`src/rtl/order_injector_if.sv`:
```
// Host-side order write port for the order injector.
// Ports: wr_valid/wr_ready handshake, wr_side (0 buy, 1 sell), wr_price.
`timescale 1ns/1ps
interface order_injector_if;
    logic       wr_valid;
    logic       wr_ready;
    logic       wr_side;
    logic [5:0] wr_price;

    modport master (
        output wr_valid,
        output wr_side,
        output wr_price,
        input  wr_ready
    );

    modport slave (
        input  wr_valid,
        input  wr_side,
        input  wr_price,
        output wr_ready
    );
endinterface

```
`src/rtl/order_injector.sv`:
```
// Order injector: FIFO-buffered host orders serialised as one-cycle
// order book pulses with programmable idle spacing between pulses.
// Ports: clk, rst_n, wr (host write port), enable, flush, gap_cycles,
// input_type/data_in/ext_data (order book bus), fifo_level,
// sent_count, overflow.
`timescale 1ns/1ps
module order_injector #(
    parameter int DEPTH = 8,
    parameter int GAP_W = 4
) (
    input  logic                   clk,
    input  logic                   rst_n,
    order_injector_if.slave        wr,
    input  logic                   enable,
    input  logic                   flush,
    input  logic [GAP_W-1:0]       gap_cycles,
    output logic [1:0]             input_type,
    output logic [5:0]             data_in,
    output logic [5:0]             ext_data,
    output logic [$clog2(DEPTH):0] fifo_level,
    output logic [7:0]             sent_count,
    output logic                   overflow
);

    localparam int AW = $clog2(DEPTH);
    localparam int LW = AW + 1;

    typedef enum logic [1:0] {
        IDLE,
        SEND,
        GAP
    } state_e;

    logic [6:0]       mem_q [DEPTH];
    logic [AW-1:0]    wptr_q, wptr_d;
    logic [AW-1:0]    rptr_q, rptr_d;
    logic [LW-1:0]    count_q, count_d;
    state_e           state_q, state_d;
    logic [GAP_W-1:0] cnt_q, cnt_d;
    logic [1:0]       type_q, type_d;
    logic [5:0]       data_q, data_d;
    logic [5:0]       ext_q, ext_d;
    logic [7:0]       sent_q, sent_d;
    logic             ovf_q, ovf_d;

    logic       full;
    logic       empty;
    logic       push;
    logic       can_pop;
    logic       pop;
    logic [6:0] head;

    assign full        = (count_q == LW'(DEPTH));
    assign empty       = (count_q == '0);
    assign wr.wr_ready = !full;
    assign push        = wr.wr_valid && !full && !flush;
    assign can_pop     = enable && !empty && !flush;
    assign head        = mem_q[rptr_q];

    always_comb begin
        state_d = state_q;
        cnt_d   = cnt_q;
        pop     = 1'b0;
        unique case (state_q)
            IDLE: begin
                if (can_pop) begin
                    state_d = SEND;
                    pop     = 1'b1;
                end
            end
            SEND: begin
                if (gap_cycles != '0) begin
                    state_d = GAP;
                    cnt_d   = gap_cycles;
                end else if (can_pop) begin
                    pop = 1'b1;
                end else begin
                    state_d = IDLE;
                end
            end
            GAP: begin
                if (cnt_q == GAP_W'(1)) begin
                    if (can_pop) begin
                        state_d = SEND;
                        pop     = 1'b1;
                    end else begin
                        state_d = IDLE;
                    end
                end else begin
                    cnt_d = cnt_q - GAP_W'(1);
                end
            end
            default: state_d = IDLE;
        endcase
        if (flush) begin
            state_d = IDLE;
            cnt_d   = '0;
        end
    end

    always_comb begin
        type_d  = 2'b00;
        data_d  = '0;
        ext_d   = '0;
        sent_d  = sent_q;
        wptr_d  = wptr_q;
        rptr_d  = rptr_q;
        count_d = count_q;
        ovf_d   = ovf_q | (wr.wr_valid && full);
        // head = {side, price[5:0]}
        if (pop) begin
            type_d = {1'b1, head[6]};
            data_d = {head[4:0], 1'b0};
            ext_d  = {5'b0, head[5]};
            sent_d = sent_q + 8'd1;
            rptr_d = rptr_q + AW'(1);
        end
        if (push) begin
            wptr_d = wptr_q + AW'(1);
        end
        if (push && !pop) begin
            count_d = count_q + LW'(1);
        end else if (pop && !push) begin
            count_d = count_q - LW'(1);
        end
        if (flush) begin
            wptr_d  = '0;
            rptr_d  = '0;
            count_d = '0;
        end
    end

    always_ff @(posedge clk or negedge rst_n) begin
        if (!rst_n) begin
            state_q <= IDLE;
            cnt_q   <= '0;
            wptr_q  <= '0;
            rptr_q  <= '0;
            count_q <= '0;
            type_q  <= 2'b00;
            data_q  <= '0;
            ext_q   <= '0;
            sent_q  <= '0;
            ovf_q   <= 1'b0;
        end else begin
            state_q <= state_d;
            cnt_q   <= cnt_d;
            wptr_q  <= wptr_d;
            rptr_q  <= rptr_d;
            count_q <= count_d;
            type_q  <= type_d;
            data_q  <= data_d;
            ext_q   <= ext_d;
            sent_q  <= sent_d;
            ovf_q   <= ovf_d;
        end
    end

    // Storage needs no reset; count_q gates every read.
    always_ff @(posedge clk) begin
        if (push) begin
            mem_q[wptr_q] <= {wr.wr_side, wr.wr_price};
        end
    end

    assign input_type = type_q;
    assign data_in    = data_q;
    assign ext_data   = ext_q;
    assign fifo_level = count_q;
    assign sent_count = sent_q;
    assign overflow   = ovf_q;

endmodule

```
`src/flat_wrapper.sv`:
```
// flat-port wrapper written by rule: the top's interface ports become plain ports
module order_injector_flat 
#(
    parameter int DEPTH = 8,
    parameter int GAP_W = 4
)
  (clk, rst_n, enable, flush, gap_cycles, input_type, data_in, ext_data, fifo_level, sent_count, overflow, wr_wr_valid, wr_wr_side, wr_wr_price, wr_wr_ready);
  order_injector_if wr_i ();
  input  logic clk;
  input  logic rst_n;
  input  logic enable;
  input  logic flush;
  input  logic [GAP_W-1:0] gap_cycles;
  output logic [1:0] input_type;
  output logic [5:0] data_in;
  output logic [5:0] ext_data;
  output logic [$clog2(DEPTH):0] fifo_level;
  output logic [7:0] sent_count;
  output logic overflow;
  input wire logic [$bits(wr_i.wr_valid)-1:0] wr_wr_valid;
  input wire logic [$bits(wr_i.wr_side)-1:0] wr_wr_side;
  input wire logic [$bits(wr_i.wr_price)-1:0] wr_wr_price;
  output wire logic [$bits(wr_i.wr_ready)-1:0] wr_wr_ready;
  assign wr_i.wr_valid = wr_wr_valid;
  assign wr_i.wr_side = wr_wr_side;
  assign wr_i.wr_price = wr_wr_price;
  assign wr_wr_ready = wr_i.wr_ready;
  order_injector #(.DEPTH(DEPTH), .GAP_W(GAP_W)) u_core (.clk(clk), .rst_n(rst_n), .wr(wr_i), .enable(enable), .flush(flush), .gap_cycles(gap_cycles), .input_type(input_type), .data_in(data_in), .ext_data(ext_data), .fifo_level(fifo_level), .sent_count(sent_count), .overflow(overflow));
endmodule
```
`config.mk`:
```
export PLATFORM = ihp-sg13g2
export DESIGN_NAME = order_injector_flat
export DESIGN_NICKNAME = d
export VERILOG_FILES = /design/src/rtl/order_injector_if.sv /design/src/rtl/order_injector.sv /design/src/flat_wrapper.sv
export SDC_FILE = /design/constraint.sdc
export NUM_CORES = 1
export LEC_CHECK = 0
export BUFFER_PORTS_ARGS = -buffer_cell sg13g2_buf_2
export CAP_MARGIN = 0
export CORE_UTILIZATION = 60
export CTS_BUF_LIST = sg13g2_buf_2
export DETAILED_ROUTE_END_ITERATION = 16
export GPL_TIMING_DRIVEN = 0
export PLACE_DENSITY_LB_ADDON = 0.05
export SKIP_CTS_REPAIR_TIMING = 1
export SYNTH_ARGS = -nofsm -noshare
export SYNTH_HDL_FRONTEND = slang
export SYNTH_SLANG_ARGS = --single-unit
```
`constraint.sdc`:
```
create_clock -name clk -period 2.95 [get_ports clk]
set_input_delay 0.295 -clock clk [delete_from_list [all_inputs] [get_ports clk]]
set_output_delay 0.295 -clock clk [all_outputs]
set_load 0.05 [all_outputs]
```
==> results of run 1 <==
[per-stage QoR]
step           total power [uW]  hold WS [ns]
6_report                   2750         0.149
2_1_floorplan              2270         0.294
3_5_place_dp               2400         0.272
3_3_place_gp               2370         0.269
5_1_grt                    2840        0.0992
4_1_cts                    2750         0.130
[power by group]
group	switching, uW	internal (uW)
Clock	259	120
Sequential	72.6	1840
Combinational	242	211
Total	573	2170
[kinds of logic after synthesis]
family          count (synthesis)
compound gates                 28
xor+xnor                       13
buf+inv                        33
flops                          89
mux                            76
other cells                     2
simple gates                   83
[sequential cells by signal, summed over array words and instances (netlist names)]
signal             count
u_core.rptr_q          3
u_core.data_in         5
u_core.input_type      2
u_core.fifo_level      4
u_core.ext_data        1
u_core.sent_count      8
u_core.cnt_q           4
u_core.wptr_q          3
u_core.mem_q          56
u_core.state_q         2
u_core.overflow        1
[path summary, 6_finish.rpt]
path,from,depth (start not counted),endpoint,slack [ns]
setup / recovery,u_core.rptr_q[0]$_DFFE_PN0P_,7,u_core.ext_data[0]$_DFF_PN0_,1.17
hold / removal,wr_wr_valid,3,u_core.overflow$_DFF_PN0_,0.15
setup reg to reg,u_core.rptr_q[0]$_DFFE_PN0P_,7,u_core.ext_data[0]$_DFF_PN0_,1.17
hold reg to reg,u_core.overflow$_DFF_PN0_,2,u_core.overflow$_DFF_PN0_,0.29
max in group asynchronous,rst_n,5,u_core.input_type[1]$_DFF_PN0_,1.91
min in group asynchronous,rst_n,2,u_core.data_in[3]$_DFF_PN0_,0.26
[Yosys cell counts (all sizes together) (7+ instances only)]
library cell | instances | share of area (%)
mux4 | 14 | 7.1
dfrbpq | 89 | 58
nor2 | 16 | 1.6
mux2 | 62 | 15
nor4 | 8 | 2.0
inv | 15 | 1.1
nand2 | 24 | 2.3
o21ai | 7 | 0.84
nor3 | 7 | 0.94
a21oi | 20 | 2.6
nand3 | 7 | 0.84
nand2b | 7 | 0.92
xnor2 | 10 | 1.9
buf | 18 | 1.9
[critical path, delay by kind of cell, from the launching register on]
family | cells | cell delay, ns
DFF | 1 | 0.19
and+or+nand+nor | 1 | 0.05
muxes | 1 | 0.33
buffers and inverters | 4 | 1.00
AOI/OAI and AO/OA | 1 | 0.09
[layout make-up]
| type | instances | area share, % |
|---|---|---|
| clock inverter | 7 | 0.443 |
| inverter | 15 | 0.991 |
| multi-input combinational | 200 | 34.0 |
| buffer | 18 | 1.67 |
| sequential | 89 | 50.7 |
| clock buffer | 17 | 1.79 |
| timing repair buffer | 53 | 5.25 |
| tie | 62 | 5.23 |
[routing by layer]
layer | wire length (um) | share of wire [%] | track usage, % | vias up
Metal1 | - | - | - | 1432
Metal2 | 6990 | 55 | 22.2 | 1226
Metal3 | 5460 | 43 | 12.7 | 54
Metal4 | 262 | 2.1 | 0 | 0
Metal5 | 0 | 0 | 0 | -
==> run_results.csv, run 1 <==
group,metric,value,unit
detailed_routing,drc,0,
timing,period_needed,1.78,ns
detailed_routing,routed_via_density,5.88,
synth,synth_flop_cell,"dfrbpq_1",
synth,synth-compound-area-share,3.57,%
global_routing,grt.overflow.total,0,
run_status,outcome,"finished, violations left",
critical_path,critPathMaxFanout,8,
timing,max_slew.worst_pin.slew,0.644,ns
cells_and_area,drive_gt1_share,15.6,%
synth,post_synth.cell_area_avg,23.2,sq um
synth,synth-simple-area-share,10.7,%
global_routing,globalRouteTotalUtil,8.42,%
global_routing,grt_pass1_wl,20000,um
cells_and_area,final_cell_area,8600,sq um
timing,finalSetupViolations,0,
clocking,cts_tree,"done",
synth,synth_comb_area_leader,"multiplexers",
detailed_routing,wirelength,12700,um
cells_and_area,layout_common_cells,"dfrbpq_1, mux2_1, buf_2",
pwr,ir_drop,0.00333,V
cells_and_area,final_cell_count_no_fill,461,
timing,hold_viol_final,0,
clocking,cts_buffer_depth,2,
global_routing,antenna_found_initial,0,
synth,synthCells,324,
critical_path,worstPathCellList,"buf_2 -> buf_1 -> buf_2 -> buf_1 -> mux4_1 -> nand2_1 -> a21oi_1",
cells_and_area,regArea,4360,sq um
synth,ys.warnings.count,1,
cells_and_area,fin_nets,472,
critical_path,cp_data_required_time,3.17,ns
critical_path,arrival,2.00,ns
die,rows,29,
detailed_routing,num_vias,2712,
timing,clock_skew,0.00983,ns
die,fp.coreArea,12200,sq um
clocking,clock-sinks,89,
synth,netlist_area,7520,sq um
synth,synth_cell_types,35,
pwr,power.leakage,0.269,uW
critical_path,critPathCaptureType,"register",
timing,timing.setup.tns,0,ns
clocking,h-tree-depth,4,
place,place_inst,437,
place,hpwlAfterDp,9080,um
place,io_buffers,37,
synth,synth.area.mux_share,22.0,%
place,gp_congestion,0.462,
die,die-area,21600,sq um
clocking,clk_pin_slew,0.07,ns
min_path,hold_class,"input pin to register",
critical_path,path_class,"register to register",
global_routing,grt_max_degree,17,
clocking,clk_latency,0.35,ns
die,start_util,61.6,%
die,ios,44,
cells_and_area,nFillCells,554,
die,tapCellCount,0,
die,fp.dieH,147,um
cells_and_area,syn_to_final_growth,14.3,%
synth,ys_ff_latch,89,
timing,finalCritPeriodShare,60.5,%
place,place_area,8410,sq um
cells_and_area,final_core_util,70.5,%
place,dp_slack,1.19,ns
timing,fanout_violations,1,
cells_and_area,multi_input_area,2920,sq um
detailed_routing,firstDrtPassIters,4,
timing,max_freq,0.560,GHz
pwr,power_density,319,nW/um^2
synth,yosysSeqAreaShare,57.9,%
synth,synth_xor_xnor_area_share,2.51,%
timing,maxSlewViolCount,0,
timing,layout_setup_ws,1.17,ns
die,die_x,147,um
cells_and_area,insertedDiodeCount,0,
global_routing,grt_pass1_vias,2837,
cells_and_area,layout_commonest_cell,"dfrbpq_1",
timing,relSlewSlack,74.3,%
critical_path,start_kind,"register",
timing,rsz0062_at_grt,"no",
detailed_routing,drt-initial-drc-count,151,
critical_path,crit_slowest_cell,"buf_1",
detailed_routing,routedWlPerCell,27.6,um
critical_path,critPathMaxStageDelay,0.36,ns
clocking,cts_buffers,17,
run_status,failed_checks,"fanout limit",
clocking,cts_root_buf,"buf_2",
flow_run,drv_cap,0,
detailed_routing,ant_nets,0,
No activity file was read; power rests on OpenSTA's default activity.
==> inputs of run 2 (changes only) <==
Settings changed: CORE_UTILIZATION 60 to 59.
Clock period 2.95 ns to 1.68 ns, I/O delays scaled along.
==> run_results.csv, run 2 (synthesis gave the netlist of run 1 again) <==
group,metric,value,unit
clocking,clk_pin_slew,0.07,ns
place,gp_congestion,0.460,
global_routing,globalRouteTotalUtil,8.10,%
critical_path,cpMostUsedCell,"buf_2",
pwr,ir_drop,0.00440,V
cells_and_area,insertedDiodeCount,0,
pwr,power_frac_seq,70.0,%
cells_and_area,layout_commonest_cell,"dfrbpq_1",
clocking,clk_latency,0.33,ns
detailed_routing,ant_nets,0,
cells_and_area,fin_nets,475,
pwr,power.leakage,0.269,uW
run_status,failed_checks,"fanout limit",
die,ios,44,
clocking,h-tree-depth,4,
die,start_util,61.1,%
timing,finalSetupViolations,0,
clocking,cts_root_buf,"buf_2",
timing,layout_setup_ws,0.104,ns
cells_and_area,drive_gt1_share,16.8,%
timing,max_freq,0.635,GHz
die,fp.dieH,148,um
pwr,clockPowerShare,13.5,%
detailed_routing,num_vias,2697,
critical_path,critPathMaxFanout,8,
critical_path,critPathCaptureType,"register",
pwr,p_int,3820,uW
critical_path,r2r_slack,0.10,ns
clocking,cts_buffer_depth,2,
timing,finalCritPeriodShare,93.8,%
global_routing,grt_pass1_wl,19400,um
pwr,power_frac_comb,16.5,%
critical_path,crit_slowest_cell,"mux4_1",
global_routing,grt_max_degree,17,
place,io_buffers,37,
timing,relSlewSlack,85.0,%
detailed_routing,drc,0,
flow_run,drv_cap,0,
timing,whs,0.0413,ns
timing,max_slew.worst_pin.slew,0.377,ns
critical_path,path_class,"register to register",
cells_and_area,top_register,"u_core.mem_q",
timing,clock_skew,0.0105,ns
timing,period_needed,1.58,ns
die,fp.coreArea,12300,sq um
detailed_routing,wirelength,12600,um
run_status,outcome,"finished, violations left",
timing,fanout_violations,1,
cells_and_area,syn_to_final_growth,15.3,%
pwr,power_density,554,nW/um^2
clocking,clock-sinks,89,
cells_and_area,nFillCells,566,
min_path,hold_class,"input pin to register",
die,die-area,21900,sq um
critical_path,worstPathCellList,"buf_2 -> buf_2 -> buf_2 -> buf_1 -> mux4_1 -> nand2_1 -> a21oi_1",
detailed_routing,routed_via_density,5.81,
cells_and_area,layout_common_cells,"dfrbpq_1, mux2_1, buf_2",
critical_path,arrival,1.79,ns
critical_path,start_kind,"register",
clocking,cts_buffers,17,
detailed_routing,drt-initial-drc-count,115,
detailed_routing,firstDrtPassIters,4,
timing,hold_viol_final,0,
die,tapCellCount,0,
cells_and_area,largest_reg_flops,56,
detailed_routing,routedWlPerCell,27.1,um
critical_path,critPathMaxStageDelay,0.33,ns
global_routing,grt_pass1_vias,2835,
die,rows,29,
critical_path,cp_data_required_time,1.89,ns
die,die_x,148,um
global_routing,grt.overflow.total,0,
place,hpwlAfterDp,8950,um
pwr,p_sw,988,uW
timing,rsz0062_at_grt,"no",
timing,maxSlewViolCount,0,
clocking,cts_tree,"done",
pwr,swShare,20.5,%
global_routing,antenna_found_initial,0,
place,dp_slack,-0.0663,ns
## run 2: cell count changes in the layout (fill, tap and decap cells not counted)
cell           previous run  this run
buf_2                    57        61
buf_1                    30        26
buf_8                     0         2
dlygate4sd3_1             0         1
## run 2: final timing paths
check                                                 start                                to  depth (start not counted)
max                            u_core.rptr_q[0]$_DFFE_PN0P_    u_core.input_type[0]$_DFF_PN0_                          7
min                                             wr_wr_valid         u_core.overflow$_DFF_PN0_                          3
max reg2reg                    u_core.rptr_q[0]$_DFFE_PN0P_    u_core.input_type[0]$_DFF_PN0_                          7
min reg2reg                u_core.sent_count[7]$_DFFE_PN0P_  u_core.sent_count[7]$_DFFE_PN0P_                          1
max in group asynchronous                             rst_n      u_core.ext_data[0]$_DFF_PN0_                          3
min in group asynchronous                             rst_n       u_core.data_in[4]$_DFF_PN0_                          2
## run 2: per-layer routing
layer / part of all wire (%) / GRT usage [%] / routed length [um] / vias up
Metal4: 2.7 / 0 / 339 / 0
Metal1: - / - / - / 1433
Metal3: 45 / 12.8 / 5600 / 54
Metal5: 0 / 0 / 0 / -
Metal2: 53 / 20.4 / 6630 / 1210
## run 2: area by class of cell
| type | instances | area [sq um] | area share, % |
|---|---|---|---|
| timing repair buffer | 56 | 523 | 6.02 |
| clock inverter | 7 | 38.1 | 0.439 |
| multi-input combinational | 200 | 2920 | 33.7 |
| clock buffer | 17 | 154 | 1.78 |
| buffer | 18 | 143 | 1.65 |
| inverter | 15 | 85.3 | 0.983 |
| sequential | 89 | 4360 | 50.3 |
| tie | 62 | 450 | 5.19 |
## run 2: critical path, delay by kind of cell, from the launching register on
family                 cells  cell delay, ns
AO/OA/AOI/OAI              1            0.07
buffers and inverters      4            0.80
flip-flops                 1            0.19
multiplexers               1            0.33
AND/OR/NAND/NOR            1            0.05
## run 2: through the flow
stage / utilization, % / cells / instance area (sq um) / TNS, ns / power [uW]
2_1_floorplan: - / 384 / 7960 / 0 / 3980
3_3_place_gp: 67.4 / 421 / 8300 / 0 / 4170
3_5_place_dp: 68.3 / 437 / 8410 / -0.314 / 4210
4_1_cts: 69.9 / 461 / 8600 / -0.513 / 4830
5_1_grt: 70.5 / 464 / 8670 / 0 / 5000
6_report: 70.5 / 464 / 8670 / 0 / 4810
## run 2: power groups by stage
stage	clock network [uW]	logic [uW]	registers [uW]
detailed placement	0	786	3420
finish	647	795	3370
CTS	674	793	3360
floorplan	0	460	3520
global route	759	859	3380
global placement	0	746	3420
==> inputs of run 3 (changes only) <==
Settings changed: CORE_MARGIN from default to 20, PLACE_DENSITY_LB_ADDON 0.05 to 0.2.
==> run_results.csv, run 3 (synthesis gave the netlist of run 1 again) <==
group,metric,value,unit
die,fp.dieH,153,um
timing,hold_viol_final,0,
global_routing,grt_pass1_vias,2879,
global_routing,globalRouteTotalUtil,7.66,%
clocking,cts_tree,"done",
critical_path,critPathMaxStageDelay,0.32,ns
die,die_x,153,um
critical_path,cp-startpoint,"u_core.rptr_q[0]$_DFFE_PN0P_",
place,io_buffers,37,
clocking,cts_buffers,17,
timing,timing.setup.tns,0,ns
die,tapCellCount,0,
cells_and_area,drive_gt1_share,16.6,%
detailed_routing,drt-initial-drc-count,105,
pwr,power_frac_comb,16.5,%
detailed_routing,num_vias,2702,
timing,max_freq,0.635,GHz
pwr,power.leakage,0.276,uW
cells_and_area,layout_commonest_cell,"dfrbpq_1",
die,fp.coreArea,12300,sq um
critical_path,crit_slowest_cell,"buf_1",
critical_path,r2r_slack,0.10,ns
clocking,h-tree-depth,4,
cells_and_area,layout_common_cells,"dfrbpq_1, mux2_1, buf_2",
die,rows,29,
clocking,clk_latency,0.33,ns
detailed_routing,firstDrtPassIters,4,
detailed_routing,drc,0,
timing,period_needed,1.58,ns
timing,rsz0062_at_grt,"no",
global_routing,grt_pass1_wl,20000,um
die,ios,44,
critical_path,cp_top_family,"buffers and inverters",
cells_and_area,fin_nets,474,
cells_and_area,top_register,"u_core.mem_q",
critical_path,crit_buf_inv,4,
critical_path,worstPathCellList,"buf_2 -> buf_2 -> buf_2 -> buf_1 -> mux4_1 -> nand2_1 -> a21oi_1",
cells_and_area,largest_reg_flops,56,
clocking,clk_pin_slew,0.07,ns
critical_path,start_kind,"register",
global_routing,grt_max_degree,17,
clocking,cts_buffer_depth,2,
cells_and_area,final_core_util,70.3,%
detailed_routing,ant_nets,0,
timing,fanout_violations,1,
place,hpwlAfterDp,9250,um
timing,maxSlewViolCount,0,
critical_path,arrival,1.78,ns
cells_and_area,insertedDiodeCount,0,
pwr,ir_drop,0.00626,V
global_routing,grt.overflow.total,0,
critical_path,rr_worst_depth,7,
critical_path,endpoint,"u_core.data_in[4]$_DFF_PN0_",
critical_path,critPathMaxFanout,8,
run_status,failed_checks,"fanout limit",
detailed_routing,routedWlPerCell,27.3,um
timing,clock_skew,0.0111,ns
critical_path,timing.rr.end,"u_core.data_in[4]$_DFF_PN0_",
timing,finalSetupViolations,0,
timing,finalCritPeriodShare,93.8,%
critical_path,path_class,"register to register",
timing,relSlewSlack,85.0,%
pwr,power_density,556,nW/um^2
clocking,clock-sinks,89,
die,start_util,61.1,%
pwr,finalPower,4810,uW
critical_path,critPathCaptureType,"register",
flow_run,drv_cap,0,
clocking,cts_root_buf,"buf_2",
critical_path,cpMostUsedCell,"buf_2",
pwr,swShare,20.6,%
pwr,clockPowerShare,13.5,%
global_routing,antenna_found_initial,0,
run_status,outcome,"finished, violations left",
die,die-area,23400,sq um
pwr,p_int,3820,uW
critical_path,cp_data_required_time,1.88,ns
cells_and_area,syn_to_final_growth,15.0,%
timing,max_slew.worst_pin.slew,0.376,ns
critical_path,timing.rr.start,"u_core.rptr_q[0]$_DFFE_PN0P_",
detailed_routing,wirelength,12600,um
min_path,hold_class,"input pin to register",
pwr,power_frac_seq,70.0,%
place,gp_congestion,0.479,
detailed_routing,routed_via_density,5.84,
critical_path,critical_path_depth,7,
pwr,p_sw,991,uW
==> run 3: cell types whose count changed in the layout (fill, tap and decap cells not counted), sizes merged <==
cell	change
dlygate4sd3	-1
==> run 3: worst min path at each step <==
stage / from / cells past startpoint / slack (ns) / to
2_1_floorplan: rst_n / 0 / 0.27 / u_core.cnt_q[0]$_DFFE_PN0P_
6_report: gap_cycles[0] / 3 / 0.04 / u_core.cnt_q[0]$_DFFE_PN0P_
4_1_cts: gap_cycles[0] / 3 / 0.02 / u_core.cnt_q[0]$_DFFE_PN0P_
3_5_place_dp: u_core.sent_count[7]$_DFFE_PN0P_ / 1 / 0.27 / u_core.sent_count[7]$_DFFE_PN0P_
5_1_grt: wr_wr_valid / 3 / 0.007 / u_core.overflow$_DFF_PN0_
3_3_place_gp: u_core.sent_count[7]$_DFFE_PN0P_ / 1 / 0.27 / u_core.sent_count[7]$_DFFE_PN0P_
==> run 3: per-layer routing <==
layer   GRT usage [%]  up-vias  wire length [um]
Metal4              0        0               334
Metal5              0        -                 0
Metal2           20.3     1217              6910
Metal1              -     1433                 -
Metal3           11.4       52              5380
==> run 3: power groups by stage <==
| stage | logic (uW) | registers (uW) | clock network (uW) |
|---|---|---|---|
| after floorplan | 460 | 3520 | 0 |
| after global placement | 746 | 3420 | 0 |
| after detailed placement | 790 | 3420 | 0 |
| after CTS | 795 | 3360 | 666 |
| after global routing | 857 | 3380 | 745 |
| final | 795 | 3360 | 650 |
==> run 3: layout make-up <==
| type | count | area (sq um) |
|---|---|---|
| inverter | 15 | 85.3 |
| buffer | 18 | 143 |
| multi-input combinational | 200 | 2920 |
| fill | 545 | 3660 |
| timing repair buffer | 55 | 504 |
| clock buffer | 17 | 154 |
| sequential | 89 | 4360 |
| clock inverter | 7 | 38.1 |
| tie | 62 | 450 |
==> run 3: metrics by stage <==
stage	hold WS [ns]	cells	worst slack, ns	instance area [sq um]
after CTS	0.0182	461	-0.101	8600
final	0.0367	463	0.105	8660
after detailed placement	0.273	437	-0.0709	8410
after global placement	0.269	421	0.0936	8300
after floorplan	0.265	384	0.272	7960
after global routing	0.00724	463	0.0223	8660
==> run 3: worst reg2reg max path: stages, from the launching register on <==
cell,delay [ns]
dfrbpq_1,0.19
buf_2,0.10
buf_2,0.24
buf_2,0.15
buf_1,0.32
mux4_1,0.32
nand2_1,0.04
a21oi_1,0.09
